File: src/rtl/data_sync_tx_pkg.sv
// Shared definitions for the data_sync_tx CDC launcher: FSM state encoding
// and the default counter width.
package data_sync_tx_pkg;

  typedef enum logic [1:0] {
    ST_IDLE    = 2'd0,
    ST_SETUP   = 2'd1,
    ST_ASSERT  = 2'd2,
    ST_RELEASE = 2'd3
  } tx_state_e;

  localparam int CNT_W_DEF = 8;

endpackage

File: src/rtl/data_sync_tx_ack_sync.sv
// Multi-flop synchronizer that brings the destination-domain acknowledge level
// into the source clock domain.
module ack_sync #(
  parameter int STAGES = 2
) (
  input  logic clk,
  input  logic reset,
  input  logic d,
  output logic q
);

  logic [STAGES-1:0] sync_ff;

  always_ff @(posedge clk) begin
    if (!reset) begin
      sync_ff <= '0;
    end else begin
      sync_ff <= {sync_ff[STAGES-2:0], d};
    end
  end

  assign q = sync_ff[STAGES-1];

endmodule

File: src/rtl/data_sync_tx.sv
// Source-side launcher for a multi-bit CDC: holds a word on unsync_bus and
// frames it with bus_enable, completing on a 4-phase ack or fixed timing.
module data_sync_tx
  import data_sync_tx_pkg::*;
#(
  parameter int BUS_WIDTH    = 8,
  parameter int NUM_STAGES   = 2,
  parameter int USE_ACK      = 1,
  parameter int SETUP_CYCLES = 1,
  parameter int HOLD_CYCLES  = 4,
  parameter int GAP_CYCLES   = 2,
  parameter int ACK_TIMEOUT  = 0,
  parameter int CNT_W        = CNT_W_DEF
) (
  input  logic                 clk,
  input  logic                 reset,
  input  logic [BUS_WIDTH-1:0] in_data,
  input  logic                 in_valid,
  output logic                 in_ready,
  input  logic                 bus_ack,
  output logic [BUS_WIDTH-1:0] unsync_bus,
  output logic                 bus_enable,
  output logic                 done,
  output logic                 timeout_err
);

  localparam bit ACK_EN = (USE_ACK != 0);
  localparam bit TO_EN  = ACK_EN && (ACK_TIMEOUT > 0);

  localparam logic [CNT_W-1:0] SETUP_LAST = CNT_W'(SETUP_CYCLES - 1);
  localparam logic [CNT_W-1:0] HOLD_LAST  = CNT_W'(HOLD_CYCLES - 1);
  localparam logic [CNT_W-1:0] GAP_LAST   = CNT_W'(GAP_CYCLES - 1);
  localparam logic [CNT_W-1:0] TO_LAST    = CNT_W'((ACK_TIMEOUT > 0) ? ACK_TIMEOUT - 1 : 0);

  function automatic logic [CNT_W-1:0] sat_inc(input logic [CNT_W-1:0] v);
    return (v == {CNT_W{1'b1}}) ? v : v + 1'b1;
  endfunction

  tx_state_e            state, state_nxt;
  logic [CNT_W-1:0]     cnt, cnt_nxt;
  logic [CNT_W-1:0]     wcnt, wcnt_nxt;
  logic                 aborted, aborted_nxt;
  logic [BUS_WIDTH-1:0] bus_nxt;
  logic                 en_nxt;
  logic                 done_nxt;
  logic                 err_nxt;
  logic                 ack_s;
  logic                 to_hit;

  ack_sync #(
    .STAGES(NUM_STAGES)
  ) u_ack_sync (
    .clk  (clk),
    .reset(reset),
    .d    (bus_ack),
    .q    (ack_s)
  );

  // Handshake: a word is taken on any rising clk edge where in_valid and
  // in_ready are both high; in_ready is high exactly while the FSM is IDLE.
  assign in_ready = (state == ST_IDLE);
  assign to_hit   = TO_EN && (wcnt >= TO_LAST);

  always_ff @(posedge clk) begin
    if (!reset) begin
      state       <= ST_IDLE;
      cnt         <= '0;
      wcnt        <= '0;
      aborted     <= 1'b0;
      unsync_bus  <= '0;
      bus_enable  <= 1'b0;
      done        <= 1'b0;
      timeout_err <= 1'b0;
    end else begin
      state       <= state_nxt;
      cnt         <= cnt_nxt;
      wcnt        <= wcnt_nxt;
      aborted     <= aborted_nxt;
      unsync_bus  <= bus_nxt;
      bus_enable  <= en_nxt;
      done        <= done_nxt;
      timeout_err <= err_nxt;
    end
  end

  always_comb begin
    state_nxt   = state;
    cnt_nxt     = sat_inc(cnt);
    wcnt_nxt    = sat_inc(wcnt);
    aborted_nxt = aborted;
    bus_nxt     = unsync_bus;
    en_nxt      = bus_enable;
    done_nxt    = 1'b0;
    err_nxt     = timeout_err;

    unique case (state)
      ST_IDLE: begin
        en_nxt = 1'b0;
        if (in_valid) begin
          bus_nxt     = in_data;
          cnt_nxt     = '0;
          aborted_nxt = 1'b0;
          state_nxt   = ST_SETUP;
        end
      end

      // >= rather than == so a stale-ack stall resumes once the ack clears,
      // even though cnt has kept counting past the setup length.
      ST_SETUP: begin
        en_nxt = 1'b0;
        if ((cnt >= SETUP_LAST) && (!ACK_EN || !ack_s)) begin
          state_nxt = ST_ASSERT;
          en_nxt    = 1'b1;
          cnt_nxt   = '0;
          wcnt_nxt  = '0;
        end
      end

      ST_ASSERT: begin
        if ((cnt >= HOLD_LAST) && (!ACK_EN || ack_s)) begin
          state_nxt = ST_RELEASE;
          en_nxt    = 1'b0;
          cnt_nxt   = '0;
          wcnt_nxt  = '0;
        end else if (to_hit) begin
          state_nxt   = ST_RELEASE;
          en_nxt      = 1'b0;
          cnt_nxt     = '0;
          wcnt_nxt    = '0;
          err_nxt     = 1'b1;
          aborted_nxt = 1'b1;
        end
      end

      // An aborted transfer still honours the gap but no longer waits on ack.
      ST_RELEASE: begin
        en_nxt = 1'b0;
        if ((cnt >= GAP_LAST) && (!ACK_EN || aborted || !ack_s)) begin
          state_nxt = ST_IDLE;
          cnt_nxt   = '0;
          done_nxt  = !aborted;
        end else if (to_hit && !aborted) begin
          err_nxt     = 1'b1;
          aborted_nxt = 1'b1;
        end
      end

      default: begin
        state_nxt = ST_IDLE;
      end
    endcase
  end

endmodule

File: config.mk
export PLATFORM = ihp-sg13g2
export DESIGN_NAME = data_sync_tx
export DESIGN_NICKNAME = d
export VERILOG_FILES = /design/src/rtl/data_sync_tx_pkg.sv /design/src/rtl/data_sync_tx_ack_sync.sv /design/src/rtl/data_sync_tx.sv
export SDC_FILE = /design/constraint.sdc
export NUM_CORES = 1
export LEC_CHECK = 0
export ABC_AREA = 1
export BUFFER_PORTS_ARGS = -buffer_cell sg13g2_buf_2
export CORE_MARGIN = 22
export CORE_UTILIZATION = 40
export DETAILED_ROUTE_END_ITERATION = 10
export SYNTH_ARGS = -nofsm -noshare
export SYNTH_HDL_FRONTEND = slang
export SYNTH_SLANG_ARGS = --single-unit
export TNS_END_PERCENT = 50
File: constraint.sdc
create_clock -name clk -period 1.1 [get_ports clk]
set_input_delay 0.22 -clock clk [delete_from_list [all_inputs] [get_ports clk]]
set_output_delay 0.22 -clock clk [all_outputs]
set_load 0.01 [all_outputs]
After elaboration in Yosys (flattened, before gate mapping)
Index checks and enable logic that the tools add are counted.
{"block": "op_classes", "n_mux": 14, "n_reduce_logical": 8, "order_cmp": 2, "eq_ne": 8, "add_sub_neg": 1}
{"op": "8-bit two-way mux", "n": 5}
{"op": "8-bit case mux with 4 select lines", "n": 1}
{"op": "8-bit by 1-bit adder with 8-bit output, second input constant", "n": 1}
{"op": "8-bit equality test, second input constant", "n": 1}
{"op": "8-bit by 1-bit greater-or-equal comparator with 1-bit output, second input constant", "n": 1}
{"op": "8-bit by 2-bit greater-or-equal comparator with 1-bit output, second input constant", "n": 1}
{"op": "2-bit two-way mux", "n": 4}
{"op": "2-bit inequality test, second input constant", "n": 4}
{"op": "2-bit case mux with 4 select lines", "n": 1}
{"op": "2-bit equality test, second input constant", "n": 2}
{"op": "4-bit AND reduction", "n": 1}
{"op": "1-bit case mux with 3 select lines", "n": 1}
{"op": "3-bit AND reduction", "n": 1}
{"op": "2-bit by 1-bit equality test with 1-bit output, second input constant", "n": 1}
{"op": "1-bit logical AND", "n": 2}
{"op": "2-bit zero test", "n": 1}
{"op": "1-bit two-way mux", "n": 2}
{"op": "2-bit AND reduction", "n": 1}
{"op": "2-bit OR reduction", "n": 1}
{"op": "1-bit zero test", "n": 1}
{"block": "totals", "reg_bits": 22, "out_inout_bits": 12}

Logic depth before layout (Yosys ltp)
Gate-level depths: netlist of run 1.
{"block": "logic_depth", "ltp_word": 4, "depth_mapped": 9}

Cells and area by module
From an unflattened synthesis of run 1, not the netlist that was laid out.
{"block": "unflattened", "cells_unflattened": 128, "area_unflattened_um2": 1928.7}
{"mod": "data_sync_tx", "cells_per_inst": 121, "seq_area_each_um2": 979.8, "instances": 1, "area_each_um2": 1789.0}
{"mod": "ack_sync", "cells_per_inst": 7, "seq_area_each_um2": 98.0, "instances": 1, "area_each_um2": 139.7}

Worst setup path before layout of run 1
Ideal clock, no wire load.
{"block": "synth_timing", "kind": "reg-to-reg", "startpoint": "register cnt[0]", "endpoint": "register cnt[1]", "arrival_ns": 0.855, "path_stages_with_launch": 7, "t_required_ns": 0.969, "setup_slack_ns": 0.113, "setup_time_ns": 0.131, "cell_sequence": "dfrbpq_1 -> nand3_1 -> nor2_2 -> nand3_1 -> nor3_2 -> a21oi_1 -> nor3_1"}
{"block": "synth_between", "elab_chain_len": 4, "word_cells_on_any_way": 12, "cone_classes": "add/sub: 1; order compare: 2; eq/ne: 1; mux: 6; reduce/logical: 2"}
{"item": "from (decl)", "line_no": "data_sync_tx.sv:40", "source": "logic [CNT_W-1:0] cnt, cnt_nxt;"}
{"item": "from (signal assigned)", "line_no": "data_sync_tx.sv:76", "source": "cnt <= cnt_nxt;"}
{"item": "8-bit by 1-bit adder with 8-bit output, or another cell as far along", "line_no": "data_sync_tx.sv:36", "source": "return (v == {CNT_W{1'b1}}) ? v : v + 1'b1;"}
{"item": "8-bit two-way mux, or another cell as far along", "line_no": "data_sync_tx.sv:36"}
{"item": "8-bit two-way mux (on tied branches)"}
{"item": "8-bit case mux with 4 select lines (*)", "line_no": "data_sync_tx.sv:96", "source": "unique case (state)"}
Every way passes the cells marked *; elsewhere a longest branch is shown, timed or not.
A chain may end at the register's enable or synchronous reset.

Worst setup path in the final report of run 1
{"block": "layout_timing", "startpoint": "register cnt[0]", "endpoint": "register cnt[4]"}
Same word-level chain as after synthesis.

==> results of run 1 <==
## cell type report
type                       count  area, um^2
clock buffer                   5        45.4
clock inverter                 2        10.9
fill                         287        2180
inverter                      20         109
multi-input combinational     79         753
sequential                    22        1080
tie                           23         167
timing repair buffer          34         321
## timing repair
item | 4_1_cts | 5_1_grt
setup endpoints to repair | 8 | 9
gates resized for setup | 3 | 13
pin swaps | 2 | 9
setup buffers | 1 | 2
endpoints found under the hold margin | 0 | 0
## stage by stage
stage	cells	hold WS, ns	util [%]
floorplan	148	0.241	-
global placement	175	0.243	49.2
detailed placement	175	0.252	49.2
CTS	183	0.153	50.8
global route	185	0.143	53.3
finish	185	0.156	53.3
## logic make-up after synthesis
logic type | Yosys count | share of synthesized area [%]
buffers and inverters | 24 | 7.22
other | 2 | 0.760
AOI/OAI and AO/OA | 27 | 12.8
and+or+nand+nor | 52 | 22.8
DFF | 22 | 56.4
## cells in the final DEF (no fill, tap or decap)
master and instances:
nor2_2 3, o21ai_1 9, nor3_1 4, buf_8 2
nand2b_1 4, nor3_2 7, inv_1 22, a21oi_1 14
dfrbpq_1 19, tielo 1, buf_2 28, nand3_1 4
a21oi_2 4, nand2_1 16, buf_1 9, nor2_1 7
dfrbpq_2 3, nor2b_1 7, tiehi 22
## worst max-delay path by stage
stage / endpoint / start / depth (start not counted)
2_1_floorplan: cnt[1] / cnt[0] / 6
3_3_place_gp: cnt[4] / cnt[0] / 6
3_5_place_dp: cnt[4] / cnt[0] / 7
4_1_cts: cnt[5] / cnt[2] / 6
5_1_grt: cnt[4] / cnt[0] / 7
6_report: cnt[4] / cnt[0] / 7
## synthesized netlist by cell type
| library cell | count |
|---|---|
| nor3_1 | 10 |
| a21oi_1 | 18 |
| buf_1 | 4 |
| nor3_2 | 1 |
| tiehi | 1 |
| nand2_1 | 16 |
| tielo | 1 |
| nor2_1 | 9 |
| nor2b_1 | 7 |
| nor2_2 | 1 |
| o21ai_1 | 9 |
| inv_1 | 20 |
| nand3_1 | 4 |
| nand2b_1 | 4 |
| dfrbpq_1 | 22 |
## power breakdown
group	switching, uW	internal (uW)
clock network	171	96.3
registers	37.3	1190
logic	192	159
## metal layers
layer | vias to the layer above | wire length [um]
Metal1 | 513 | -
Metal2 | 384 | 1890
Metal4 | 0 | 21
Metal3 | 8 | 1480
Metal5 | - | 0
## registers in the layout, summed over array words and instances, names as in the netlist
signal and cells:
unsync_bus 8, bus_enable 1, done 1, cnt 8, u_ack_sync.sync_ff 2, state 2
## critical path: stages, from the launching register on
cell and delay (ns):
dfrbpq_2 0.22, nand3_1 0.13, nor2_2 0.10, nand3_1 0.12, nor3_2 0.12, buf_8 0.11
a21oi_2 0.04, nor3_2 0.09
==> flow_metrics.env, run 1 <==
export IMPL_cts_buffers=5
export IMPL_critical_path_max_fanout=6
export IMPL_slew_headroom_pct=93.3
export IMPL_design_area_um2=2490
export IMPL_max_freq_ghz=0.957
export IMPL_clk_pin_slew_ns=0.07
export IMPL_overflow=0
export IMPL_power_uw=1850
export IMPL_max_cap_violations=0
export IMPL_critPathRequiredTime_ns=1.18
export IMPL_grt_pass1_vias=978
export IMPL_status="completed"
export IMPL_cts_root_buf="buf_2"
export IMPL_grt_total_usage_pct=4.04
export IMPL_firstDrtPassIters=4
export IMPL_path_class="reg -> reg"
export IMPL_gp_congestion=0.538
export IMPL_port_buffers=22
export IMPL_drt_first_iter_violations=38
export IMPL_insertedDiodeCount=0
export IMPL_ys_types=15
export IMPL_synth_area_leaders="dfrbpq_1 56%, a21oi_1 8.5%, nand2_1 6.1%"
export IMPL_post_drt_wl_per_cell_um=18.3
export IMPL_fin_skew_ns=0.00327
export IMPL_tapCellCount=0
export IMPL_setup_tns_ns=0
export IMPL_htreeDepth=2
export IMPL_die_area_um2=12800
export IMPL_grt_metal3_usage_pct=6.61
export IMPL_start_util_pct=40.9
export IMPL_dp_slack_ns=-0.0242
export IMPL_setup_violations_final=0
export IMPL_grt_pass1_wl_mm=5.49
export IMPL_fin_nets=197
export IMPL_post_route_period_util_pct=95.0
export IMPL_insertion_delay_ns=0.20
export IMPL_cts_tree="built"
export IMPL_die_h_um=113
export IMPL_core_area_um2=4670
export IMPL_r2r_start="cnt[0]"
export IMPL_wl_mm=3.39
export IMPL_globalRoutemetal2Util_pct=10.0
export IMPL_synth_seq_area_share_pct=56.4
export IMPL_timing_reg2reg_setup_slack_ns=0.05
export IMPL_cts_sinks=22
export IMPL_grt_max_degree=9
export IMPL_hold_path_depth=3
export IMPL_syn_instance_count=127
export IMPL_worstMarginPinSlew_ns=0.168
export IMPL_startpoint_type="flip-flop"
export IMPL_max_vdd_ir_drop_mv=6.69
export IMPL_hold_class="in -> reg"
export IMPL_dp_hpwl_mm=2.64
export IMPL_hold_viol=0
export IMPL_syn_avg_cell_area_um2=15.0
export IMPL_drive_gt1_share_pct=25.4
export IMPL_top_usage_layer="Metal2"
export IMPL_hold_start="bus_ack"
export IMPL_drv_fanout=0
export IMPL_min_to="u_ack_sync.sync_ff[0]"
export IMPL_via_count=905
export IMPL_ctsLongestPathBuffers=2
export IMPL_period_minus_slack_ns=1.05
export IMPL_vias_per_cell=4.89
export IMPL_r2r_end="cnt[4]"
export IMPL_rows=18
export IMPL_yosys_warnings=1
export IMPL_worstPathArrival_ns=1.13
export IMPL_drc_errors=0
export IMPL_postRouteAntennaNets=0
export IMPL_ff2ff_path_depth=7
export IMPL_synth_top_area_share_pct=56.4
export IMPL_rsz0062_at_grt="true"
export IMPL_postCtsHoldBufs=0
export IMPL_power_density_nw_per_um2=742
export IMPL_die_w_um=113
export IMPL_final_max_slew_viol_count=0
export IMPL_place_area_um2=2300
export IMPL_synthToLayoutAreaGrowth_pct=30.3
export IMPL_endpoint_kind="flip-flop"
export IMPL_pin_count=24
export IMPL_synth_area_um2=1910
export IMPL_p_leak_uw=0.143
export IMPL_ys_seq_elements=22
export IMPL_timing_final_ws_setup_ns=0.0547
export IMPL_grt_antenna_before_repair=0
export IMPL_synth_largest_area_cell="dfrbpq_1"
export IMPL_globalRoutemetal4Util_pct=0
Note: power is estimated with default switching activity, not from simulation.
==> inputs of run 2 (changes only) <==
--- a/config.mk
+++ b/config.mk
@@ -5,7 +5,6 @@
 export SDC_FILE = /design/constraint.sdc
 export NUM_CORES = 1
 export LEC_CHECK = 0
-export ABC_AREA = 1
 export BUFFER_PORTS_ARGS = -buffer_cell sg13g2_buf_2
 export CORE_MARGIN = 22
 export CORE_UTILIZATION = 40
==> run 2 against run 1 <==
Against the previous run:
- the flow now finishes with violations (negative setup slack)
- final cell count decreased by 2.2%
- via count grew 15%
- synthesized cell count decreased by 5.5%
- worst hold slack improved by 0.026 ns
- highest routed layer is now Metal5
- critical path depth decreased by 2
- maximum frequency fell by 6.5%
- critical endpoint is now cnt[5]
==> flow_metrics.env, run 2 <==
export IMPL_status="complete, but fails checks"
export IMPL_violations="negative setup slack"
export IMPL_firstDrtPassIters=4
export IMPL_top_regs="cnt (8), unsync_bus (8)"
export IMPL_port_buffers=22
export IMPL_post_route_period_util_pct=102
export IMPL_period_minus_slack_ns=1.12
export IMPL_postCtsHoldBufs=0
export IMPL_htreeDepth=2
export IMPL_ctsLongestPathBuffers=2
export IMPL_drc_errors=0
export IMPL_postRouteAntennaNets=0
export IMPL_design_area_um2=2550
export IMPL_drive_gt1_share_pct=19.9
export IMPL_endpoint_kind="flip-flop"
export IMPL_worst_path_buf_inv=1
export IMPL_place_area_um2=2410
export IMPL_final_common_cell="buf_2"
export IMPL_grt_max_degree=9
export IMPL_critical_path_max_fanout=4
export IMPL_hold_viol=0
export IMPL_post_drt_wl_per_cell_um=23.2
export IMPL_path_cells="or4_1 -> nor4_2 -> o21ai_1 -> buf_2 -> a221oi_1"
export IMPL_wl_mm=4.19
export IMPL_cts_root_buf="buf_4"
export IMPL_synth_largest_area_cell="dfrbpq_1"
export IMPL_ys_types=27
export IMPL_syn_instance_count=120
export IMPL_ys_flop_type="dfrbpq_1"
export IMPL_cp_slowest_cell="or4_1"
export IMPL_yosys_warnings=1
export IMPL_synth_area_leaders="dfrbpq_1 53%, a21oi_1 6.7%, nand2_1 5.4%"
export IMPL_timing_final_ws_setup_ns=-0.0179
export IMPL_clk_pin_slew_ns=0.04
export IMPL_cts_sinks=22
export IMPL_drt_first_iter_violations=94
export IMPL_fin_skew_ns=0.00343
export IMPL_synth_seq_area_share_pct=53.2
export IMPL_critical_path_top_delay_family="simple AND/OR/NAND/NOR gates"
export IMPL_synth_area_um2=2030
export IMPL_slew_headroom_pct=89.8
export IMPL_die_area_um2=13300
export IMPL_start_util_pct=41.9
export IMPL_cts_tree="built"
export IMPL_via_count=1042
export IMPL_overflow=0
export IMPL_dp_hpwl_mm=3.09
export IMPL_final_max_slew_viol_count=0
export IMPL_synthToLayoutAreaGrowth_pct=26.0
export IMPL_path_class="reg -> reg"
export IMPL_slowest_delay_ns=0.24
export IMPL_insertedDiodeCount=0
export IMPL_globalRoutemetal2Util_pct=11.5
export IMPL_ys_seq_elements=22
export IMPL_worstPathArrival_ns=1.17
export IMPL_startpoint_type="flip-flop"
export IMPL_gp_congestion=0.474
export IMPL_grt_pass1_wl_mm=6.26
export IMPL_max_cap_violations=0
export IMPL_grt_antenna_before_repair=0
export IMPL_die_h_um=115
export IMPL_insertion_delay_ns=0.19
export IMPL_grt_metal3_usage_pct=6.65
export IMPL_tapCellCount=0
export IMPL_layout_common_cells="25 x buf_2, 22 x tiehi, 20 x dfrbpq_1"
export IMPL_globalRoutemetal4Util_pct=0
export IMPL_rows=18
export IMPL_rsz0062_at_grt="true"
export IMPL_grt_total_usage_pct=4.39
export IMPL_hold_class="in -> reg"
export IMPL_worstMarginPinSlew_ns=0.255
export IMPL_top_usage_layer="Metal2"
export IMPL_max_freq_ghz=0.895
export IMPL_fin_nets=193
export IMPL_synth_top_area_share_pct=53.2
export IMPL_die_w_um=115
export IMPL_dp_slack_ns=-0.0120
export IMPL_core_area_um2=4830
export IMPL_setup_violations_final=3
export IMPL_cts_buffers=5
export IMPL_critPathRequiredTime_ns=1.15
export IMPL_placed_cells=170
export IMPL_synthMostInstantiatedCell="dfrbpq_1"
export IMPL_vias_per_cell=5.76
export IMPL_power_density_nw_per_um2=662
export IMPL_final_cells=181
export IMPL_max_vdd_ir_drop_mv=4.62
export IMPL_syn_avg_cell_area_um2=16.9
export IMPL_p_leak_uw=0.150
export IMPL_pin_count=24
export IMPL_power_uw=1690
export IMPL_synth_top_cells_by_count="22 x dfrbpq_1, 15 x a21oi_1, 15 x nand2_1"
export IMPL_drv_fanout=0
export IMPL_grt_pass1_vias=1001
run 2: cell count changes after synthesis, sizes merged, moves of 4 or more:
| cell | delta |
|---|---|
| a22oi | +4 |
| inv | -18 |
| nor3 | -9 |
| nand3 | +6 |
| o21ai | -4 |
| nand2b | -4 |
| and2 | +7 |
| nor2 | -6 |
| a221oi | +5 |
run 2: worst paths after layout:
path | from | end | slack (ns) | cells past startpoint
setup / recovery | cnt[7] | cnt[5] | -0.02 | 5
hold reg to reg | u_ack_sync.sync_ff[0] | u_ack_sync.sync_ff[1] | 0.27 | 1
hold / removal | bus_ack | u_ack_sync.sync_ff[0] | 0.18 | 2
setup reg to reg | cnt[7] | cnt[5] | -0.02 | 5
run 2: report_power, final:
group / internal [uW] / switching, uW
clock: 173 / 176
sequential: 1130 / 26.1
combinational: 80.2 / 102
run 2: area by class of cell:
type | instances | area (um^2)
clock buffers | 5 | 72.6
clock inverters | 2 | 10.9
fillers | 299 | 2280
inverters | 2 | 10.9
multi-input cells | 88 | 875
flip-flops and latches | 22 | 1080
tie cells | 23 | 167
repair buffers | 39 | 336
run 2: logic make-up after synthesis:
| group | share of synthesized area (%) |
|---|---|
| flip-flops | 53.2 |
| buffers and inverters | 3.49 |
| AO/OA/AOI/OAI | 15.9 |
| AND/OR/NAND/NOR | 25.2 |
| other | 0.716 |
| XOR/XNOR | 1.43 |
run 2: timing repair:
item,CTS,global route
cloned,0,0
setup buffers,0,4
pin swaps,3,3
gates resized for setup,2,2
endpoints found under the setup margin,5,9
run 2: metal layers:
layer / share of wire [%] / wire length (um)
Metal4: 4.6 / 191
Metal5: 0.33 / 14
Metal3: 42 / 1750
Metal2: 53 / 2240
run 2: through the flow:
step | setup TNS [ns] | util, % | hold WS, ns
final | -0.0411 | 52.8 | 0.182
after global routing | -0.412 | 52.8 | 0.167
after CTS | -0.0105 | 51.9 | 0.175
after detailed placement | -0.0120 | 49.9 | 0.254
after global placement | 0 | 49.9 | 0.255
after floorplan | 0 | - | 0.249
==> inputs of run 3 (changes only) <==
--- a/config.mk
+++ b/config.mk
@@ -9,6 +9,8 @@
 export CORE_MARGIN = 22
 export CORE_UTILIZATION = 40
 export DETAILED_ROUTE_END_ITERATION = 10
+export GPL_TIMING_DRIVEN = 0
+export SLEW_MARGIN = 20
 export SYNTH_ARGS = -nofsm -noshare
 export SYNTH_HDL_FRONTEND = slang
 export SYNTH_SLANG_ARGS = --single-unit
==> constraint.sdc (replaced) <==
create_clock -name clk -period 1.1 [get_ports clk]
set_input_delay 0.055 -clock clk [delete_from_list [all_inputs] [get_ports clk]]
set_output_delay 0.055 -clock clk [all_outputs]
set_load 0.01 [all_outputs]
==> run 3 against run 2 <==
Against the previous run:
- clock power hardly changed
- highest routed layer is now Metal4
- power fell by 0.18%
- combinational power up 2%
- critical path type unchanged
- via count down 3.4%
- die area stayed put
- largest power group unchanged
- sequential power hardly changed
- non-clock buffer count increased by 5
- the flow still finishes with violations (negative setup slack)
- cell area grew 3.1%
==> flow_metrics.env, run 3 (synthesized netlist as in run 2, its figures left out) <==
export IMPL_slowest_delay_ns=0.20
export IMPL_p_leak_uw=0.149
export IMPL_via_count=1007
export IMPL_endpoint_kind="flip-flop"
export IMPL_startpoint_type="flip-flop"
export IMPL_firstDrtPassIters=4
export IMPL_grt_pass1_vias=1007
export IMPL_final_fill_count=281
export IMPL_r2r_start="cnt[7]"
export IMPL_slew_headroom_pct=90.6
export IMPL_gp_congestion=0.475
export IMPL_crit_end="cnt[7]"
export IMPL_postCtsHoldBufs=0
export IMPL_rows=18
export IMPL_drive_gt1_share_pct=23.1
export IMPL_status="complete, but fails checks"
export IMPL_r2r_end="cnt[7]"
export IMPL_path_class="reg -> reg"
export IMPL_die_w_um=115
export IMPL_drt_first_iter_violations=86
export IMPL_dp_slack_ns=-0.222
export IMPL_die_area_um2=13300
export IMPL_setup_violations_final=1
export IMPL_final_max_slew_viol_count=0
export IMPL_path_cells="buf_1 -> nor4_2 -> and2_1 -> o21ai_1 -> buf_1 -> a21oi_1"
export IMPL_fin_util_pct=54.4
export IMPL_grt_max_degree=9
export IMPL_core_area_um2=4830
export IMPL_max_cap_violations=0
export IMPL_synthToLayoutAreaGrowth_pct=29.8
export IMPL_insertion_delay_ns=0.19
export IMPL_cts_tree="built"
export IMPL_timing_final_ws_setup_ns=-0.00884
export IMPL_cts_root_buf="buf_4"
export IMPL_insertedDiodeCount=0
export IMPL_grt_antenna_before_repair=0
export IMPL_postRouteAntennaNets=0
export IMPL_violations="negative setup slack"
export IMPL_grt_pass1_wl_mm=6.08
export IMPL_pin_count=24
export IMPL_period_minus_slack_ns=1.11
export IMPL_seq_area_um2=1090
export IMPL_hold_viol=0
export IMPL_dp_hpwl_mm=2.91
export IMPL_start_util_pct=41.9
export IMPL_multiInputGateArea_um2=896
export IMPL_max_freq_ghz=0.902
export IMPL_critical_path_max_fanout=5
export IMPL_cp_common_cell="buf_1"
export IMPL_cts_sinks=22
export IMPL_post_drt_wl_per_cell_um=21.5
export IMPL_worstPathArrival_ns=1.17
export IMPL_fin_skew_ns=0.00309
export IMPL_layout_common_cells="23 x buf_2, 22 x tiehi, 19 x buf_1"
export IMPL_fin_nets=198
export IMPL_wl_mm=3.99
export IMPL_ctsLongestPathBuffers=2
export IMPL_hold_class="in -> reg"
export IMPL_final_common_cell="buf_2"
export IMPL_max_vdd_ir_drop_mv=5.89
export IMPL_power_uw=1690
export IMPL_cp_slowest_cell="dfrbpq_2"
export IMPL_drc_errors=0
export IMPL_overflow=0
export IMPL_clk_pin_slew_ns=0.04
export IMPL_post_route_period_util_pct=101
export IMPL_vias_per_cell=5.41
export IMPL_drv_fanout=0
export IMPL_port_buffers=22
export IMPL_power_density_nw_per_um2=641
export IMPL_cts_buffers=5
export IMPL_rsz0062_at_grt="true"
export IMPL_worstMarginPinSlew_ns=0.235
export IMPL_top_regs="cnt (8), unsync_bus (8)"
export IMPL_crit_start="cnt[7]"
export IMPL_critPathRequiredTime_ns=1.16
export IMPL_htreeDepth=2
export IMPL_grt_total_usage_pct=4.30
export IMPL_timing_reg2reg_setup_slack_ns=-0.009
export IMPL_die_h_um=115
export IMPL_tapCellCount=0
export IMPL_ff2ff_path_depth=6
## run 3: worst max-delay path, delay by kind of cell, from the launching register on
kind | cells | cell delay (ns)
flip-flops | 1 | 0.20
buffers and inverters | 2 | 0.21
AND/OR/NAND/NOR | 2 | 0.34
AO/OA/AOI/OAI | 2 | 0.22
## run 3: final cells by class
class | instances | share of cell area (%)
plain buffers | 5 | 1.38
clock buffers | 5 | 2.76
clock inverters | 2 | 0.414
inverters | 2 | 0.414
multi-input cells | 88 | 34.1
flip-flops and latches | 22 | 41.4
tie cells | 23 | 6.34
repair buffers | 39 | 13.2
## run 3: report_power, final
part / total, uW / internal [uW] / switching (uW)
sequential: 1150 / 1130 / 20.7
combinational: 186 / 81.8 / 104
clock: 347 / 173 / 174
total: 1690 / 1390 / 299
## run 3: through the flow
step / hold slack, ns / TNS [ns] / std cells / instance area (um^2)
finish: 0.0165 / -0.00884 / 186 / 2630
global route: 0.00336 / -0.534 / 186 / 2630
CTS: 0.00673 / 0 / 179 / 2550
detailed placement: 0.213 / -1.30 / 168 / 2410
global placement: 0.212 / -0.244 / 163 / 2380
floorplan: 0.142 / 0 / 141 / 2180
## run 3: what timing repair did
action	CTS	global route
pin swaps	6	5
setup buffers	5	7
setup endpoints to repair	18	18
gates resized for setup	6	9
## run 3: how the worst min path moves through the flow
stage,from,to,slack [ns],depth (start not counted)
final,bus_ack,u_ack_sync.sync_ff[0],0.02,2
after global routing,bus_ack,u_ack_sync.sync_ff[0],0.003,2
after CTS,bus_ack,u_ack_sync.sync_ff[0],0.007,2
after detailed placement,bus_ack,u_ack_sync.sync_ff[0],0.21,2
after global placement,bus_ack,u_ack_sync.sync_ff[0],0.21,2
after floorplan,reset,u_ack_sync.sync_ff[0],0.14,1
## run 3: layer usage
metal   GRT usage [%]  share of wire (%)  up-vias  routed length, um
Metal5              0                  0        -                  0
Metal4          0.150                3.4        0                137
Metal3           6.34                 43       20               1700
Metal2           11.4                 54      428               2150
Metal1              -                  -      559                  -
